[config.mk]
export PLATFORM = asap7
export DESIGN_NAME = pmp_mem_access
export DESIGN_NICKNAME = d
export VERILOG_FILES = /design/src/rtl/pmp_pkg.sv /design/src/rtl/pmp_checker.sv /design/src/rtl/pmp_mem_access.sv
export SDC_FILE = /design/constraint.sdc
export NUM_CORES = 1
export LEC_CHECK = 0
export ABC_AREA = 0
export BUFFER_PORTS_ARGS = -buffer_cell BUFx2_ASAP7_75t_R
export CORE_UTILIZATION = 60
export CORNER = TC
export DETAILED_ROUTE_END_ITERATION = 8
export PLACE_DENSITY_LB_ADDON = 0.25
export SYNTH_ARGS = -nofsm -noshare
export SYNTH_HDL_FRONTEND = slang
export SYNTH_SLANG_ARGS = --single-unit
[constraint.sdc]
# times in ps, capacitances in fF
create_clock -name clk -period 680 [get_ports clk]
set_clock_uncertainty 10 [all_clocks]
set_input_delay 34 -clock clk [delete_from_list [all_inputs] [get_ports clk]]
set_output_delay 34 -clock clk [all_outputs]
set_load 2 [all_outputs]
[src/rtl/pmp_pkg.sv]
// Shared types and constants for the PMP-checked data-memory access stage.
//   - pmp_state_e  : access FSM states
//   - PERM_*       : bit positions inside a region's 4-bit permission field {L,W,R,EN}
//   - CAUSE_*      : RISC-V access-fault exception codes
//   - pmp_region_t : one protection region (base, limit, perm)
package pmp_pkg;

  localparam int PMP_ADDR_W = 32;

  typedef enum logic [2:0] {
    ST_IDLE  = 3'd0,
    ST_CHECK = 3'd1,
    ST_REQ   = 3'd2,
    ST_DONE  = 3'd3,
    ST_FAULT = 3'd4
  } pmp_state_e;

  localparam int PERM_EN = 0;
  localparam int PERM_R  = 1;
  localparam int PERM_W  = 2;
  localparam int PERM_L  = 3;

  localparam logic [3:0] CAUSE_LOAD_FAULT  = 4'd5;
  localparam logic [3:0] CAUSE_STORE_FAULT = 4'd7;

  typedef struct packed {
    logic [PMP_ADDR_W-1:0] base;
    logic [PMP_ADDR_W-1:0] limit;
    logic [3:0]            perm;
  } pmp_region_t;

endpackage

[src/rtl/pmp_checker.sv]
// Combinational permission check for one access against the region table.
// Ports:
//   regions_i  : region table (index 0 has highest priority)
//   addr_i     : effective address of the access
//   is_store_i : 1 = store, 0 = load
//   priv_m_i   : 1 = machine mode, 0 = user mode
//   grant_o    : access allowed
module pmp_checker
  import pmp_pkg::*;
#(
  parameter int NUM_REGIONS = 4,
  parameter int ADDR_W      = PMP_ADDR_W
) (
  input  pmp_region_t       regions_i [NUM_REGIONS],
  input  logic [ADDR_W-1:0] addr_i,
  input  logic              is_store_i,
  input  logic              priv_m_i,
  output logic              grant_o
);

  logic matched;

  always_comb begin
    // Default covers the no-match case: M-mode allowed, U-mode denied.
    grant_o = priv_m_i;
    matched = 1'b0;
    for (int i = 0; i < NUM_REGIONS; i++) begin
      // base >= limit can never satisfy both bounds, so empty regions never match.
      if (!matched && regions_i[i].perm[PERM_EN] &&
          (addr_i >= regions_i[i].base) && (addr_i < regions_i[i].limit)) begin
        matched = 1'b1;
        if (priv_m_i && !regions_i[i].perm[PERM_L]) begin
          grant_o = 1'b1;
        end else begin
          grant_o = is_store_i ? regions_i[i].perm[PERM_W] : regions_i[i].perm[PERM_R];
        end
      end
    end
    // Word misalignment faults regardless of any permission.
    if (addr_i[1:0] != 2'b00) begin
      grant_o = 1'b0;
    end
  end

endmodule

[src/rtl/pmp_mem_access.sv]
// PMP-checked data-memory access stage.
// Accepts a load/store from the control unit, checks it against the
// programmable protection regions, then either performs a req/ack transfer
// to data memory or raises a one-cycle access fault. Stalls the core while
// the access is in flight.
// Ports:
//   clk, rst_n                       : clock, async active-low reset
//   mem_read, mem_write, addr, wdata : access request from the core
//   priv_m                           : 1 = machine mode
//   stall                            : freeze PC/regfile
//   rdata                            : load result (valid in DONE)
//   fault, fault_cause, fault_addr   : access-fault report
//   dmem_*                           : data-memory handshake
//   cfg_*                            : region programming port
module pmp_mem_access
  import pmp_pkg::*;
#(
  parameter int ADDR_W      = 32,
  parameter int DATA_W      = 32,
  parameter int NUM_REGIONS = 4,
  parameter int TIMEOUT     = 15
) (
  input  logic              clk,
  input  logic              rst_n,
  input  logic              mem_read,
  input  logic              mem_write,
  input  logic [ADDR_W-1:0] addr,
  input  logic [DATA_W-1:0] wdata,
  input  logic              priv_m,
  output logic              stall,
  output logic [DATA_W-1:0] rdata,
  output logic              fault,
  output logic [3:0]        fault_cause,
  output logic [ADDR_W-1:0] fault_addr,
  output logic              dmem_req,
  output logic              dmem_we,
  output logic [ADDR_W-1:0] dmem_addr,
  output logic [DATA_W-1:0] dmem_wdata,
  input  logic              dmem_ack,
  input  logic [DATA_W-1:0] dmem_rdata,
  input  logic              cfg_we,
  input  logic [2:0]        cfg_idx,
  input  logic [ADDR_W-1:0] cfg_base,
  input  logic [ADDR_W-1:0] cfg_limit,
  input  logic [3:0]        cfg_perm
);

  localparam int TMO_W = $clog2(TIMEOUT + 1);

  pmp_region_t       regions_q [NUM_REGIONS];
  pmp_region_t       regions_d [NUM_REGIONS];

  pmp_state_e        state_q;
  logic [ADDR_W-1:0] addr_q;
  logic [DATA_W-1:0] wdata_q;
  logic              store_q;
  logic              priv_q;
  logic [TMO_W-1:0]  tmo_q;
  logic [DATA_W-1:0] rdata_q;
  logic              fault_q;
  logic [3:0]        cause_q;
  logic [ADDR_W-1:0] faddr_q;
  logic              req_q;
  logic              we_q;
  logic [ADDR_W-1:0] daddr_q;
  logic [DATA_W-1:0] dwdata_q;

  logic              access_req;
  logic              grant;

  assign access_req = mem_read | mem_write;

  // Region programming: locked regions and out-of-range indices are ignored.
  always_comb begin
    regions_d = regions_q;
    if (cfg_we) begin
      for (int i = 0; i < NUM_REGIONS; i++) begin
        if ((cfg_idx == 3'(i)) && !regions_q[i].perm[PERM_L]) begin
          regions_d[i].base  = cfg_base;
          regions_d[i].limit = cfg_limit;
          regions_d[i].perm  = cfg_perm;
        end
      end
    end
  end

  always_ff @(posedge clk or negedge rst_n) begin
    if (!rst_n) begin
      for (int i = 0; i < NUM_REGIONS; i++) begin
        regions_q[i] <= '0;
      end
    end else begin
      regions_q <= regions_d;
    end
  end

  // The check sees the latched access and the region table as registered,
  // so a config write in the CHECK cycle only affects later accesses.
  pmp_checker #(
    .NUM_REGIONS (NUM_REGIONS),
    .ADDR_W      (ADDR_W)
  ) u_checker (
    .regions_i  (regions_q),
    .addr_i     (addr_q),
    .is_store_i (store_q),
    .priv_m_i   (priv_q),
    .grant_o    (grant)
  );

  always_ff @(posedge clk or negedge rst_n) begin
    if (!rst_n) begin
      state_q  <= ST_IDLE;
      addr_q   <= '0;
      wdata_q  <= '0;
      store_q  <= 1'b0;
      priv_q   <= 1'b0;
      tmo_q    <= '0;
      rdata_q  <= '0;
      fault_q  <= 1'b0;
      cause_q  <= '0;
      faddr_q  <= '0;
      req_q    <= 1'b0;
      we_q     <= 1'b0;
      daddr_q  <= '0;
      dwdata_q <= '0;
    end else begin
      case (state_q)
        ST_IDLE: begin
          if (access_req) begin
            state_q <= ST_CHECK;
            addr_q  <= addr;
            wdata_q <= wdata;
            // Simultaneous read and write is handled as a store.
            store_q <= mem_write;
            priv_q  <= priv_m;
          end
        end
        ST_CHECK: begin
          if (grant) begin
            state_q  <= ST_REQ;
            req_q    <= 1'b1;
            we_q     <= store_q;
            daddr_q  <= addr_q;
            dwdata_q <= wdata_q;
            tmo_q    <= '0;
          end else begin
            state_q <= ST_FAULT;
            fault_q <= 1'b1;
            cause_q <= store_q ? CAUSE_STORE_FAULT : CAUSE_LOAD_FAULT;
            faddr_q <= addr_q;
          end
        end
        ST_REQ: begin
          // tmo_q counts ack-less REQ cycles; an ack in the cycle where it
          // already equals TIMEOUT still wins over the bus fault.
          if (dmem_ack) begin
            state_q <= ST_DONE;
            req_q   <= 1'b0;
            we_q    <= 1'b0;
            if (!store_q) begin
              rdata_q <= dmem_rdata;
            end
          end else if (tmo_q == TMO_W'(TIMEOUT)) begin
            state_q <= ST_FAULT;
            req_q   <= 1'b0;
            we_q    <= 1'b0;
            fault_q <= 1'b1;
            cause_q <= store_q ? CAUSE_STORE_FAULT : CAUSE_LOAD_FAULT;
            faddr_q <= addr_q;
          end else begin
            tmo_q <= tmo_q + TMO_W'(1);
          end
        end
        ST_DONE: begin
          state_q <= ST_IDLE;
        end
        ST_FAULT: begin
          state_q <= ST_IDLE;
          fault_q <= 1'b0;
        end
        default: begin
          state_q <= ST_IDLE;
        end
      endcase
    end
  end

  // Stall is released in DONE/FAULT so the core retires in that cycle.
  assign stall = ((state_q == ST_IDLE) && access_req) ||
                 (state_q == ST_CHECK) || (state_q == ST_REQ);

  assign rdata       = rdata_q;
  assign fault       = fault_q;
  assign fault_cause = cause_q;
  assign fault_addr  = faddr_q;
  assign dmem_req    = req_q;
  assign dmem_we     = we_q;
  assign dmem_addr   = daddr_q;
  assign dmem_wdata  = dwdata_q;

endmodule

[asap7_excerpts/config.mk]
# Some lines of asap7/config.mk
# A value set with ?= is a default, which the design's own settings replace.
export DONT_USE_CELLS          = *x1p*_ASAP7* *xp*_ASAP7*
export DONT_USE_CELLS          += SDF* ICG*
export MIN_ROUTING_LAYER       ?= M2
export MIN_CLK_ROUTING_LAYER   ?= M4
export MAX_ROUTING_LAYER       ?= M7
[asap7_excerpts/tech.lef]
# Some lines of asap7/lef/asap7_tech_1x_201209.lef
LAYER M2
  TYPE ROUTING ;
  DIRECTION HORIZONTAL ;
  WIDTH 0.018 ;
  PITCH 0.045 0.036 ;
END M2
LAYER M3
  TYPE ROUTING ;
  DIRECTION VERTICAL ;
  PITCH 0.036 ;
  WIDTH 0.018 ;
END M3
LAYER M4
  TYPE ROUTING ;
  DIRECTION HORIZONTAL ;
  PITCH 0.048 ;
  WIDTH 0.024 ;
END M4
LAYER M5
  TYPE ROUTING ;
  DIRECTION VERTICAL ;
  PITCH 0.048 ;
  WIDTH 0.024 ;
END M5
LAYER M6
  TYPE ROUTING ;
  DIRECTION HORIZONTAL ;
  PITCH 0.064 ;
  WIDTH 0.032 ;
END M6
LAYER M7
  TYPE ROUTING ;
  DIRECTION VERTICAL ;
  PITCH 0.064 ;
  WIDTH 0.032 ;
  TYPE ROUTING ;
  DIRECTION VERTICAL ;
END M7
# Some lines of asap7/lef/asap7sc7p5t_28_R_1x_220121a.lef
SITE asap7sc7p5t
  CLASS CORE ;
  SIZE 0.054 BY 0.270 ;
END asap7sc7p5t
[asap7_excerpts/setRC.tcl]
# Some lines of asap7/setRC.tcl
# Resistance in kohm and capacitance in fF, per um of wire. Final timing uses extracted values instead.
set_layer_rc -layer M2 -resistance 4.62311E-02 -capacitance 1.84542E-01
set_layer_rc -layer M3 -resistance 3.63251E-02 -capacitance 1.53955E-01
set_layer_rc -layer M4 -resistance 2.03083E-02 -capacitance 1.89434E-01
set_layer_rc -layer M5 -resistance 1.93005E-02 -capacitance 1.71593E-01
set_layer_rc -layer M6 -resistance 1.18619E-02 -capacitance 1.76146E-01
set_layer_rc -layer M7 -resistance 1.25311E-02 -capacitance 1.47030E-01
set_wire_rc -signal -resistance 3.23151E-02 -capacitance 1.73323E-01
set_wire_rc -clock -resistance 5.13971E-02 -capacitance 1.44549E-01
[asap7_excerpts/cells.lib]
/* An excerpt, not the whole library; the values are those that the flow read. It holds, for a
   selection of cell families, the type with the most total area after synthesis of the first run.
   It also covers part of the worst setup path after layout of the first run. Some of that path's
   arcs have their delay table, in full. Further tables are examples, with their first few index
   points only. All files have the units and conditions of the first. Other cells, attributes and
   tables are omitted. */
/* asap7/lib/NLDM/asap7sc7p5t_AO_RVT_TT_nldm_211120.lib.gz */
library (asap7sc7p5t_AO_RVT_TT_nldm_211120) {
  delay_model : table_lookup;
  capacitive_load_unit (1,ff);
  leakage_power_unit : "1pW";
  time_unit : "1ps";
  voltage_unit : "1V";
  nom_temperature : 25;
  nom_voltage : 0.7;
  operating_conditions (PVT_0P7V_25C) {
    process : 1;
    temperature : 25;
    voltage : 0.7;
  }
  cell (AO21x1_ASAP7_75t_R) {
    area : 0.08748;
    leakage_power () {
      value : 121.333;
    }
    pin (Y) {
      direction : output;
      function : "(A1 * A2) + (B)";
      max_capacitance : 46.08;
    }
    pin (A1) {
      direction : input;
      capacitance : 0.556025;
    }
    pin (A2) {
      direction : input;
      capacitance : 0.57002;
    }
    pin (B) {
      direction : input;
      capacitance : 0.570737;
    }
  }
}
/* asap7/lib/NLDM/asap7sc7p5t_OA_RVT_TT_nldm_211120.lib.gz */
library (asap7sc7p5t_OA_RVT_TT_nldm_211120) {
  cell (OA211x2_ASAP7_75t_R) {
    area : 0.11664;
    leakage_power () {
      value : 158.446;
    }
    pin (Y) {
      direction : output;
      function : "(A1 * B * C) + (A2 * B * C)";
      max_capacitance : 92.16;
    }
    pin (A1) {
      direction : input;
      capacitance : 0.488092;
    }
    pin (A2) {
      direction : input;
      capacitance : 0.516908;
    }
    pin (B) {
      direction : input;
      capacitance : 0.393812;
    }
    pin (C) {
      direction : input;
      capacitance : 0.404454;
    }
  }
}
/* asap7/lib/NLDM/asap7sc7p5t_SEQ_RVT_TT_nldm_220123.lib */
library (asap7sc7p5t_SEQ_RVT_TT_nldm_220123) {
  lu_table_template (delay_template_7x7) {
    variable_1 : input_net_transition;
    variable_2 : total_output_net_capacitance;
  }
  power_lut_template (passive_power_template_7x1) {
    variable_1 : input_transition_time;
  }
  cell (DFFASRHQNx1_ASAP7_75t_R) {
    area : 0.37908;
    leakage_power () {
      value : 288.555;
    }
    pin (QN) {
      direction : output;
      function : "IQN";
      max_capacitance : 46.08;
      timing () {
        related_pin : "CLK";
        timing_sense : non_unate;
        timing_type : rising_edge;
        cell_rise (delay_template_7x7) {
          index_1 ("5, 10, 20, 40, 80, 160, 320");
          index_2 ("0.72, 1.44, 2.88, 5.76, 11.52, 23.04, 46.08");
          values ( \
            "51.286, 56.4726, 65.0016, 79.1087, 103.387, 149.391, 240.437", \
            "53.0107, 58.1956, 66.7304, 80.8384, 105.117, 151.12, 242.151", \
            "56.3661, 61.5683, 70.0939, 84.197, 108.496, 154.343, 245.679", \
            "61.9452, 67.1315, 75.668, 89.7751, 114.05, 160.054, 251.087", \
            "69.8395, 75.034, 83.5705, 97.6775, 121.97, 167.944, 259.157", \
            "80.5917, 85.7686, 94.3048, 108.414, 132.658, 178.637, 269.669", \
            "94.6007, 99.7828, 108.309, 122.414, 146.703, 192.672, 283.54" \
          );
        }
      }
    }
    pin (CLK) {
      direction : input;
      capacitance : 0.462899;
      internal_power () {
        when : "(!D * !RESETN * !SETN * !QN)";
        rise_power (passive_power_template_7x1) {
          index_1 ("5, 10");
          values ( \
            "0.267014, 0.264108" \
          );
        }
      }
    }
    pin (D) {
      direction : input;
      capacitance : 0.561679;
    }
    pin (RESETN) {
      direction : input;
      capacitance : 0.73979;
    }
    pin (SETN) {
      direction : input;
      capacitance : 1.07945;
    }
    ff (IQN,IQNN) {
      clear : "!SETN";
      clocked_on : "CLK";
      next_state : "!D";
      preset : "!RESETN";
    }
  }
}
/* asap7/lib/NLDM/asap7sc7p5t_SIMPLE_RVT_TT_nldm_211120.lib.gz */
library (asap7sc7p5t_SIMPLE_RVT_TT_nldm_211120) {
  lu_table_template (delay_template_7x7_x1) {
    variable_1 : input_net_transition;
    variable_2 : total_output_net_capacitance;
  }
  cell (NOR2x1_ASAP7_75t_R) {
    area : 0.08748;
    leakage_power () {
      value : 82.0628;
    }
    pin (Y) {
      direction : output;
      function : "(!A * !B)";
      max_capacitance : 46.08;
      timing () {
        related_pin : "B";
        timing_sense : negative_unate;
        timing_type : combinational;
        cell_rise (delay_template_7x7_x1) {
          index_1 ("5, 10, 20, 40, 80, 160, 320");
          index_2 ("0.72, 1.44, 2.88, 5.76, 11.52, 23.04, 46.08");
          values ( \
            "8.21993, 11.1629, 16.8677, 28.0452, 50.4656, 95.2178, 184.709", \
            "9.71345, 12.7294, 18.3724, 29.6078, 52.0548, 96.8005, 186.4", \
            "12.2779, 15.8252, 21.623, 32.8967, 55.2697, 99.886, 189.438", \
            "15.6756, 20.4139, 27.8606, 39.4473, 61.8779, 106.531, 195.971", \
            "19.9003, 26.358, 36.3008, 51.8688, 75.5422, 120.47, 208.914", \
            "25.2662, 33.8815, 47.4124, 68.0857, 99.8104, 147.629, 237.408", \
            "31.9081, 43.0836, 61.2083, 89.1961, 132.093, 195.567, 292.277" \
          );
        }
      }
    }
    pin (A) {
      direction : input;
      capacitance : 1.00136;
    }
    pin (B) {
      direction : input;
      capacitance : 1.01718;
    }
  }
  cell (XNOR2x2_ASAP7_75t_R) {
    area : 0.16038;
    leakage_power () {
      value : 236.537;
    }
    pin (Y) {
      direction : output;
      function : "(A * B) + (!A * !B)";
      max_capacitance : 92.16;
    }
    pin (A) {
      direction : input;
      capacitance : 0.972655;
    }
    pin (B) {
      direction : input;
      capacitance : 0.940348;
    }
  }
}
; ---- Use of the excerpt's cells after synthesis of the first run
[synth_cells_by_type]
columns = cell_type, count, total_area_um2
row1 = DFFASRHQNx1, 478, 181.200
row2 = AO21x1, 401, 35.079
row3 = NOR2x1, 377, 32.980
row4 = OA211x2, 145, 16.913
row5 = XNOR2x2, 98, 15.717
row6 = types not in the excerpt (35), 1000, 99.348
row7 = total, 2499, 381.238

; ---- Slew, load and delay along the final worst setup path of the first run
; With extracted wires. A load is pins plus wire; the timer also models wire resistance, so a delay can differ from the table's value at that load.
[layout_launch]
path_kind = register -> register
launch_clock_arrival_ps = 99.8
[layout_arcs]
columns = cell_type, pins, edges, wire_delay_in_ps, in_slew_ps, load_cap_fF, arc_delay_ps, out_arrival_ps
row1 = DFFASRHQNx1, CLK to QN, rise to rise, 0.0, 17.4, 8.96, 96.4, 196.2
row2 = INVx1, A to Y, rise to fall, 0.5, 93.6, 7.88, 57.7, 254.4
row3 = AO22x1, A1 to Y, fall to fall, 0.8, 74.2, 2.01, 46.3, 301.5
row4 = OR5x1, B to Y, fall to fall, 0.2, 22.1, 2.96, 55.8, 357.4
row5 = OR4x1, B to Y, fall to fall, 0.7, 32.9, 1.04, 42.3, 400.4
row6 = AO21x1, B to Y, fall to fall, 0.2, 16.4, 0.51, 22.8, 423.4
row7 = OA211x2, B to Y, fall to fall, 0.0, 8.9, 2.63, 39.7, 463.2
row8 = AO221x1, B1 to Y, fall to fall, 0.1, 19.7, 0.68, 30.5, 493.8
row9 = OR4x1, D to Y, fall to fall, 0.1, 12.0, 3.01, 49.0, 542.8
row10 = NOR2x1, B to Y, fall to rise, 0.5, 30.6, 2.47, 22.9, 566.3
row11 = OAI21x1, A1 to Y, rise to fall, 0.1, 30.2, 4.03, 22.7, 589.1
row12 = BUFx10, A to Y, fall to fall, 0.6, 48.9, 57.95, 40.8, 630.5
row13 = AOI21x1, A2 to Y, fall to rise, 45.5, 146.9, 0.73, 28.5, 704.5
[layout_capture]
arrival_time_ps = 704.6
t_required_ps = 740.9
path_slack_ps = 36.3

==> impl_metrics.tcl, run 1 <==
set metrics [dict create \
    clockBufferDepth 3 \
    die_x_um 27.2 \
    hold_class "in2reg" \
    dr.pass1.iters 4 \
    layout_common_cells "1024 x BUFx2, 478 x DFFASRHQNx1, 478 x TIEHIx1" \
    ys.flop_type "DFFASRHQNx1" \
    fin_crit_sh 0.947 \
    max_stage_delay_ps 96 \
    dp_worst_setup_slack_ps 73.6 \
    crit_chain "INVx1 -> AO22x1 -> OR5x1 -> OR4x1 -> AO21x1 -> OA211x2 -> AO221x1 -> OR4x1 -> NOR2x1 -> OAI21x1 -> BUFx10 -> AOI21x1" \
    ir_drop_mv 6.19 \
    slowest_stage "DFFASRHQNx1" \
    cp.required_ps 741 \
    crit_buf_inv 2 \
    outcome "finished, violations left" \
    tightestPinTransition_ps 337 \
    final_common_cell "BUFx2" \
    postLayoutCoreUtil 0.770 \
    avgSynthCellArea_um2 0.153 \
    fin_ws_ps 36.3 \
    wl_m2_um 3150 \
    yosysSeqAreaShare 0.475 \
    hold_buffers 688 \
    numPlacedInstances 3389 \
    clk_pin_slew_worst_paths_ps 19 \
    vias 31400 \
    wl_m4_um 1790 \
    syn2layout_area_growth_pct 27.6 \
    grt_pass1_wl_um 15500 \
    cp_max_fo 51 \
    core-area_um2 632 \
    crit_arrival_ps 705 \
    die_h_um 27.2 \
    cp-end-kind "flip-flop" \
    drt_iter0_markers 1057 \
    num_rows 93 \
    startpoint "addr_q[24]" \
    cts_max_level 1 \
    portBuffers 308 \
    cts_tree "done" \
    tritoncts.num_buffers 27 \
    finalCriticalPeriod_ps 644 \
    setup_viol 0 \
    vias_per_cell 7.57 \
    clkSinkCount 478 \
    hp-start "cfg_limit[9]" \
    grt_use_total 0.163 \
    diodes 0 \
    synth_cell_types 40 \
    instances_no_fill 4152 \
    whs_ps 3.73 \
    fin_area_um2 487 \
    relSlewSlack -0.0520 \
    dieArea_um2 740 \
    finalWeightedCongestion 0.636 \
    clkLatencyLatePin_ps 101 \
    drt-total-wl_um 10400 \
    maxCapViolations 0 \
    grt_pass1_vias 27900 \
    fin_setup_tns_ps 0 \
    wl_per_cell_um 2.50 \
    max_freq_mhz 1550 \
    p_per_area_nw_per_um2 10800 \
    grt_start_max_net_pins 147 \
    crit_family "compound AO/OA/AOI/OAI gates" \
    cts_root_buffer "BUFx8" \
    postPlaceCellArea_um2 423 \
    p_leak_nw 321 \
    reg2reg_setup_slack_ps 36 \
    nets 4074 \
    synth_seq_cells 478 \
    dp_hpwl_um 6620 \
    power_mw 5.28 \
    r2r_start "addr_q[24]" \
    crit_type "reg2reg" \
    initial_core_util 0.603 \
    postRouteAntennaNets 0 \
    rsz0062_at_grt "no" \
    critical_path.startpoint_type "flip-flop" \
    maxSlewViolCount 26 \
    grt_overflow 0 \
    synth_cells 2499 \
    synth-async-reset-ratio 1.00 \
    synthesis.area_um2 381 \
    ios 310 \
    drc_errors 0 \
    yosysWarningCount 1 \
    violations "slew limit" \
    cts_resized 0 \
    cts_setup_buffers 0 \
    cpMostUsedCell "OR4x1" \
    dr_wl_m3_um 5180 \
    hold_violations 0 \
    drive_above_1_share 0.423 \
]
-- synthesized netlist by cell type, types with 16 or more instances --
master	instances	area, um^2
AND2x2	56	4.90
AND3x1	16	1.40
AND4x1	17	1.74
AO211x2	34	7.93
AO21x1	401	35.1
AO221x1	21	3.06
AO22x1	61	8.00
AOI21x1	80	9.33
AOI22x1	29	4.23
BUFx2	171	12.5
DFFASRHQNx1	478	181
INVx1	224	9.80
MAJx2	30	3.94
NAND2x1	16	1.40
NOR2x1	377	33.0
OA211x2	145	16.9
OA21x2	63	6.43
OA22x2	21	3.06
OR2x2	21	1.84
XNOR2x2	98	15.7
XOR2x2	33	5.29
-- tightest hold or removal path, delay by kind of cell --
kind            cells  cell delay (ps)
buf+inv             4               71
compound gates      1               23
-- kinds of logic (layout without fill, tap and decap cells) --
kind of cell             Yosys count  count (layout)  synth area share
AND/OR/NAND/NOR                  541             541             0.127
adder cells (fa/ha/maj)           30              30            0.0103
buffers and inverters            410            1353            0.0626
flip-flops                       478             478             0.475
AO/OA/AOI/OAI                    906             906             0.269
XOR/XNOR                         132             132            0.0556
other                              2             479          0.000229
-- worst paths after layout --
path                                  end  cells after the start
max                        dmem_wdata[29]                     12
min                        regions_q[149]                      5
max reg2reg                dmem_wdata[29]                     12
min reg2reg                 dmem_addr[12]                      1
max in group asynchronous  dmem_wdata[19]                      7
min in group asynchronous   regions_q[75]                      6
-- cell type report --
type / count / area [um^2]
tap: 233 / 6.79
sequential: 478 / 181
inverter: 224 / 9.81
timing repair buffer: 1081 / 80.5
multi-input combinational: 1609 / 176
tie: 479 / 21.0
fill: 2716 / 145
clock inverter: 9 / 1.04
clock buffer: 39 / 10.2
-- where the power goes --
part / switching [mW] / internal (mW) / total [mW] / leakage [nW]
clock network: 0.298 / 0.321 / 0.618 / 16.8
logic: 1.33 / 1.53 / 2.86 / 220
registers: 0.430 / 1.37 / 1.80 / 83.9
total: 2.06 / 3.22 / 5.28 / 321
-- registers in the layout, indices dropped and copies added (netlist names), 4 cells and up --
| signal | count |
|---|---|
| wdata_q | 32 |
| dmem_wdata | 32 |
| regions_q | 272 |
| dmem_addr | 32 |
| tmo_q | 4 |
| fault_addr | 32 |
| addr_q | 32 |
| rdata | 32 |
-- metal layers --
layer | global-route usage | part of all wire
M6 | 0 | 0.00019
M5 | 0.0240 | 0.024
M4 | 0.0471 | 0.17
M7 | 0 | 0
M3 | 0.339 | 0.50
M2 | 0.389 | 0.30
Note: power is estimated with default switching activity, not from simulation.
==> inputs of run 2 (changes only) <==
- CELL_PAD_IN_SITES_DETAIL_PLACEMENT: unset -> 1
- CELL_PAD_IN_SITES_GLOBAL_PLACEMENT: unset -> 1
- CORE_UTILIZATION: 60 -> 49
- RECOVER_POWER: unset -> 25
==> impl_metrics.tcl, run 2 (synthesis gave the netlist of run 1 again) <==
set metrics [dict create \
    cp.required_ps 741 \
    grt_pass1_wl_um 17400 \
    cts_setup_buffers 0 \
    largest_reg_flops 272 \
    finalCriticalPeriod_ps 661 \
    wl_per_cell_um 2.96 \
    fin_area_um2 491 \
    finalWeightedCongestion 0.592 \
    num_rows 103 \
    grt_use_total 0.154 \
    tightestPinTransition_ps 667 \
    crit_buf_inv 2 \
    grt_pass1_vias 29200 \
    p_leak_nw 323 \
    setup_viol 0 \
    violations "capacitance limit, slew limit" \
    relSlewSlack -1.09 \
    rsz0062_at_grt "no" \
    fin_crit_sh 0.971 \
    ios 310 \
    crit_type "reg2reg" \
    crit_chain "INVx1 -> AO22x1 -> OA211x2 -> OA21x2 -> OA21x2 -> OR5x1 -> AO221x1 -> OR4x1 -> NOR2x1 -> OAI21x1 -> BUFx10 -> AOI21x1" \
    clkSinkCount 478 \
    maxSlewViolCount 483 \
    hold_buffers 695 \
    die_h_um 29.9 \
    numPlacedInstances 3422 \
    clkLatencyLatePin_ps 106 \
    clockBufferDepth 3 \
    cp-end-kind "flip-flop" \
    dp_hpwl_um 7290 \
    max_freq_mhz 1510 \
    clk_pin_slew_worst_paths_ps 22 \
    cp_max_fo 68 \
    postLayoutCoreUtil 0.633 \
    postPlaceCellArea_um2 425 \
    critical_path.startpoint_type "flip-flop" \
    slowest_stage "DFFASRHQNx1" \
    max_stage_delay_ps 86 \
    maxCapViolations 2 \
    vias_per_cell 7.69 \
    final_common_cell "BUFx2" \
    drt_iter0_markers 816 \
    layout_common_cells "1056 x BUFx2, 478 x DFFASRHQNx1, 478 x TIEHIx1" \
    nets 4111 \
    grt_overflow 0 \
    wl_m2_um 4200 \
    startpoint "addr_q[17]" \
    hold_violations 0 \
    cts_tree "done" \
    ir_drop_mv 5.55 \
    reg2reg_setup_slack_ps 19 \
    drt-total-wl_um 12500 \
    r2r_start "addr_q[17]" \
    die_x_um 29.9 \
    dr.pass1.iters 4 \
    p_per_area_nw_per_um2 11000 \
    outcome "finished, violations left" \
    dr_wl_m3_um 6530 \
    syn2layout_area_growth_pct 28.7 \
    drc_errors 0 \
    initial_core_util 0.492 \
    portBuffers 308 \
    cpMostUsedCell "OA21x2" \
    dieArea_um2 894 \
    cts_max_level 1 \
    hold_class "in2reg" \
    drive_above_1_share 0.429 \
    grt_start_max_net_pins 135 \
    wl_m4_um 1460 \
    cts_root_buffer "BUFx8" \
    tritoncts.num_buffers 28 \
    instances_no_fill 4216 \
    postRouteAntennaNets 0 \
    top_register "regions_q" \
    core-area_um2 775 \
    crit_arrival_ps 722 \
    vias 32400 \
    hp-start "cfg_limit[17]" \
    diodes 0 \
    power_mw 5.40 \
    fin_setup_tns_ps 0 \
    crit_family "compound AO/OA/AOI/OAI gates" \
]
## run 2: final timing paths
path,endpoint,depth (start not counted)
max reg2reg,dmem_wdata[28],12
min,regions_q[89],5
max,dmem_wdata[28],12
min in group asynchronous,dmem_wdata[21],6
min reg2reg,fault_cause[0],1
max in group asynchronous,dmem_addr[16],6
## run 2: through the flow
| stage | hold slack (ps) | setup slack [ps] |
|---|---|---|
| after floorplan | 2.84 | 141 |
| after global placement | 45.8 | 70.6 |
| after detailed placement | 45.1 | 63.4 |
| after CTS | -13.0 | 55.1 |
| after global routing | -0.764 | 11.5 |
| final | 5.55 | 19.5 |
## run 2: power by group
| part | internal (mW) | total (mW) | switching [mW] |
|---|---|---|---|
| logic | 1.54 | 2.93 | 1.39 |
| registers | 1.37 | 1.82 | 0.444 |
| clock network | 0.324 | 0.649 | 0.325 |
| total | 3.24 | 5.40 | 2.16 |
## run 2: worst reg2reg max path: cells and delay by family, from the launching register on
family	cells	stage delay (ps)
flip-flops	1	86
AO/OA/AOI/OAI	7	282
AND/OR/NAND/NOR	3	132
buffers and inverters	2	117
## run 2: routing by layer
metal,vias to the layer above,part of all wire,track usage
M7,-,0,0
M6,0,0.00048,0
M5,4,0.024,0.0243
M4,269,0.12,0.0317
M3,2684,0.52,0.332
M2,18500,0.34,0.361
M1,11000,-,-
## run 2: layout make-up
type	instances	area, um^2
multi-input combinational	1609	176
clock inverter	15	2.35
inverter	224	9.81
tie	479	21.0
tap	258	7.52
clock buffer	36	10.0
timing repair buffer	1117	82.9
sequential	478	181
fill	5763	284
==> inputs of run 3 (changes only) <==
- CORE_UTILIZATION: 49 -> 48
- SLEW_MARGIN: unset -> 15
- SYNTH_HIERARCHICAL: unset -> 1
- SYNTH_MINIMUM_KEEP_SIZE: unset -> 0
==> impl_metrics.tcl, run 3 <==
set metrics [dict create \
    cts_max_level 1 \
    clk_pin_slew_worst_paths_ps 22 \
    layout_common_cells "1061 x BUFx2, 549 x INVx1, 478 x DFFASRHQNx1, 478 x TIEHIx1, 392 x OA21x2" \
    p_sw_mw 1.44 \
    grt_overflow 0 \
    hold_violations 0 \
    wl_m4_um 1340 \
    drive_above_1_share 0.454 \
    synth_comb_area_leader "compound AO/OA/AOI/OAI gates" \
    relSlewSlack -0.311 \
    yosys.area.top_type "DFFASRHQNx1" \
    power_mw 3.73 \
    yosysSeqAreaShare 0.452 \
    hold_class "in2reg" \
    dieArea_um2 954 \
    cts_tree "done" \
    cp.required_ps 750 \
    ir_drop_mv 4.28 \
    dp_hpwl_um 7550 \
    dp_worst_setup_slack_ps 17.9 \
    setup_viol 0 \
    finalCriticalPeriod_ps 680 \
    ys_top_cells_by_area "DFFASRHQNx1 45%, OA21x2 10%, NAND2x1 8.1%" \
    largest_reg_flops 272 \
    tightestPinTransition_ps 420 \
    synth_cell_types 47 \
    cp-end-kind "flip-flop" \
    crit_type "reg2reg" \
    drt-total-wl_um 13300 \
    fillCellCount 6406 \
    synth_top_area_frac 0.452 \
    clkSinkCount 478 \
    dr_wl_m3_um 7240 \
    fin_crit_sh 1.00 \
    wl_m2_um 4070 \
    synth_cells 2895 \
    multi_input_area_um2 181 \
    drt_iter0_markers 777 \
    syn2layout_area_growth_pct 29.5 \
    grt_start_max_net_pins 136 \
    comb_power_share 0.503 \
    max_freq_mhz 1470 \
    diodes 0 \
    numPlacedInstances 3858 \
    vias_per_cell 7.27 \
    yosys.area_share.simple 0.146 \
    avgSynthCellArea_um2 0.138 \
    vias 34200 \
    yosys.area_share.adder 0.0167 \
    ys.flop_type "DFFASRHQNx1" \
    tritoncts.num_buffers 28 \
    postRouteAntennaNets 0 \
    wl_per_cell_um 2.83 \
    grt_pass1_vias 32000 \
    die_h_um 30.9 \
    drc_errors 0 \
    p_sw_frac 0.386 \
    yosys-top-cells-count "584 x INVx1, 478 x DFFASRHQNx1, 392 x OA21x2, 371 x NAND2x1, 192 x AO21x1" \
    synth_compound_area_frac 0.234 \
    power_frac_seq 0.322 \
    grt_pass1_wl_um 18600 \
    instances_no_fill 4699 \
    p_leak_nw 424 \
    maxSlewViolCount 235 \
    ios 310 \
    p_clk_frac 0.175 \
    die_x_um 30.9 \
    fin_ws_ps 0.204 \
    maxCapViolations 0 \
    synth-xor-area-share 0.0538 \
    nets 4587 \
    initial_core_util 0.485 \
    whs_ps 2.97 \
    crit_arrival_ps 750 \
    seqCellArea_um2 181 \
    violations "slew limit" \
    num_rows 106 \
    synth-async-reset-ratio 1.00 \
    portBuffers 308 \
    clockBufferDepth 3 \
    outcome "finished, violations left" \
    dr.pass1.iters 4 \
    finalWeightedCongestion 0.614 \
    yosysWarningCount 33 \
    yosysMostFrequentCell "INVx1" \
    synth_seq_cells 478 \
    final_common_cell "BUFx2" \
    grt_use_total 0.154 \
    critical_path.startpoint_type "flip-flop" \
    core-area_um2 825 \
    top_register "regions_q" \
    synthesis.area_um2 400 \
    cp_max_fo 52 \
    cts_root_buffer "BUFx8" \
    clkLatencyLatePin_ps 107 \
    internal-power_mw 2.29 \
    p_per_area_nw_per_um2 7190 \
]
[run 3: changes by cell type in the layout (fill, tap and decap cells not counted), moves of 63 or more]
cell     change
AO21x1     -209
AOI21x1     -63
NAND2x1    +340
OA21x2     +329
INVx1      +326
NOR2x1     -250
OA211x2    -107
[run 3: routing by layer]
metal / global-route usage / vias up
M1: - / 11800
M2: 0.314 / 19300
M3: 0.356 / 2620
M4: 0.0319 / 407
M5: 0.0405 / 2
M6: 0 / 2
M7: 0 / -
[run 3: path summary, 6_finish.rpt]
check / cells after the start / slack [ps] / start / end
min in group asynchronous: 6 / 49 / rst_n / regions_q[85]
setup / recovery: 16 / 0.2 / addr_q[3] / dmem_addr[25]
setup reg to reg: 16 / 0.2 / addr_q[3] / dmem_addr[25]
hold reg to reg: 1 / 45 / regions_q[207] / regions_q[207]
max in group asynchronous: 7 / 418 / rst_n / dmem_wdata[18]
hold / removal: 6 / 3 / wdata[0] / wdata_q[0]
[run 3: cell families after synthesis]
logic type | count (synthesis)
AO/OA/AOI/OAI | 831
flip-flops | 478
other | 2
XOR/XNOR | 134
adder cells (fa/ha/maj) | 51
buffers and inverters | 747
AND/OR/NAND/NOR | 652
[run 3: worst max-delay path, cell delays in order, from the launching register on]
cell and delay [ps]:
DFFASRHQNx1 85, INVx2 35, INVx2 30, OA31x2 37, OA222x2 32, AO211x2 24
OA211x2 38, OA21x2 27, AO22x2 29, OR4x1 45, OA221x2 34, AO32x1 39
AND4x2 35, BUFx3 25, BUFx6f 28, NAND2x1 35, OA21x2 28
[run 3: per-stage QoR]
step           area [um^2]  utilization  TNS [ps]
6_report               519        0.629         0
5_1_grt                519        0.629     -84.4
4_1_cts                512        0.621         0
3_5_place_dp           446        0.541         0
3_3_place_gp           446        0.541         0
2_1_floorplan          421            -         0
[run 3: cell type report]
type | instances | share of cell area
well taps | 266 | 0.0150
clock buffers | 41 | 0.0208
repair buffers | 1166 | 0.172
flip-flops and latches | 478 | 0.349
inverters | 592 | 0.0513
clock inverters | 9 | 0.00197
multi-input cells | 1668 | 0.349
tie cells | 479 | 0.0404
[run 3: power groups by stage]
| stage | Combinational, mW | Clock, mW | Sequential [mW] |
|---|---|---|---|
| global route | 1.94 | 0.675 | 1.21 |
| CTS | 1.71 | 0.645 | 1.18 |
| floorplan | 1.21 | 0 | 1.18 |
| detailed placement | 1.53 | 0 | 1.20 |
| global placement | 1.51 | 0 | 1.19 |
| finish | 1.88 | 0.652 | 1.20 |
[run 3: timing repair]
| action | CTS | global route |
|---|---|---|
| endpoints found under the hold margin | 463 | 25 |
| setup endpoints to repair | 0 | 78 |
| setup buffers | 0 | 42 |
| hold buffers | 743 | 2 |
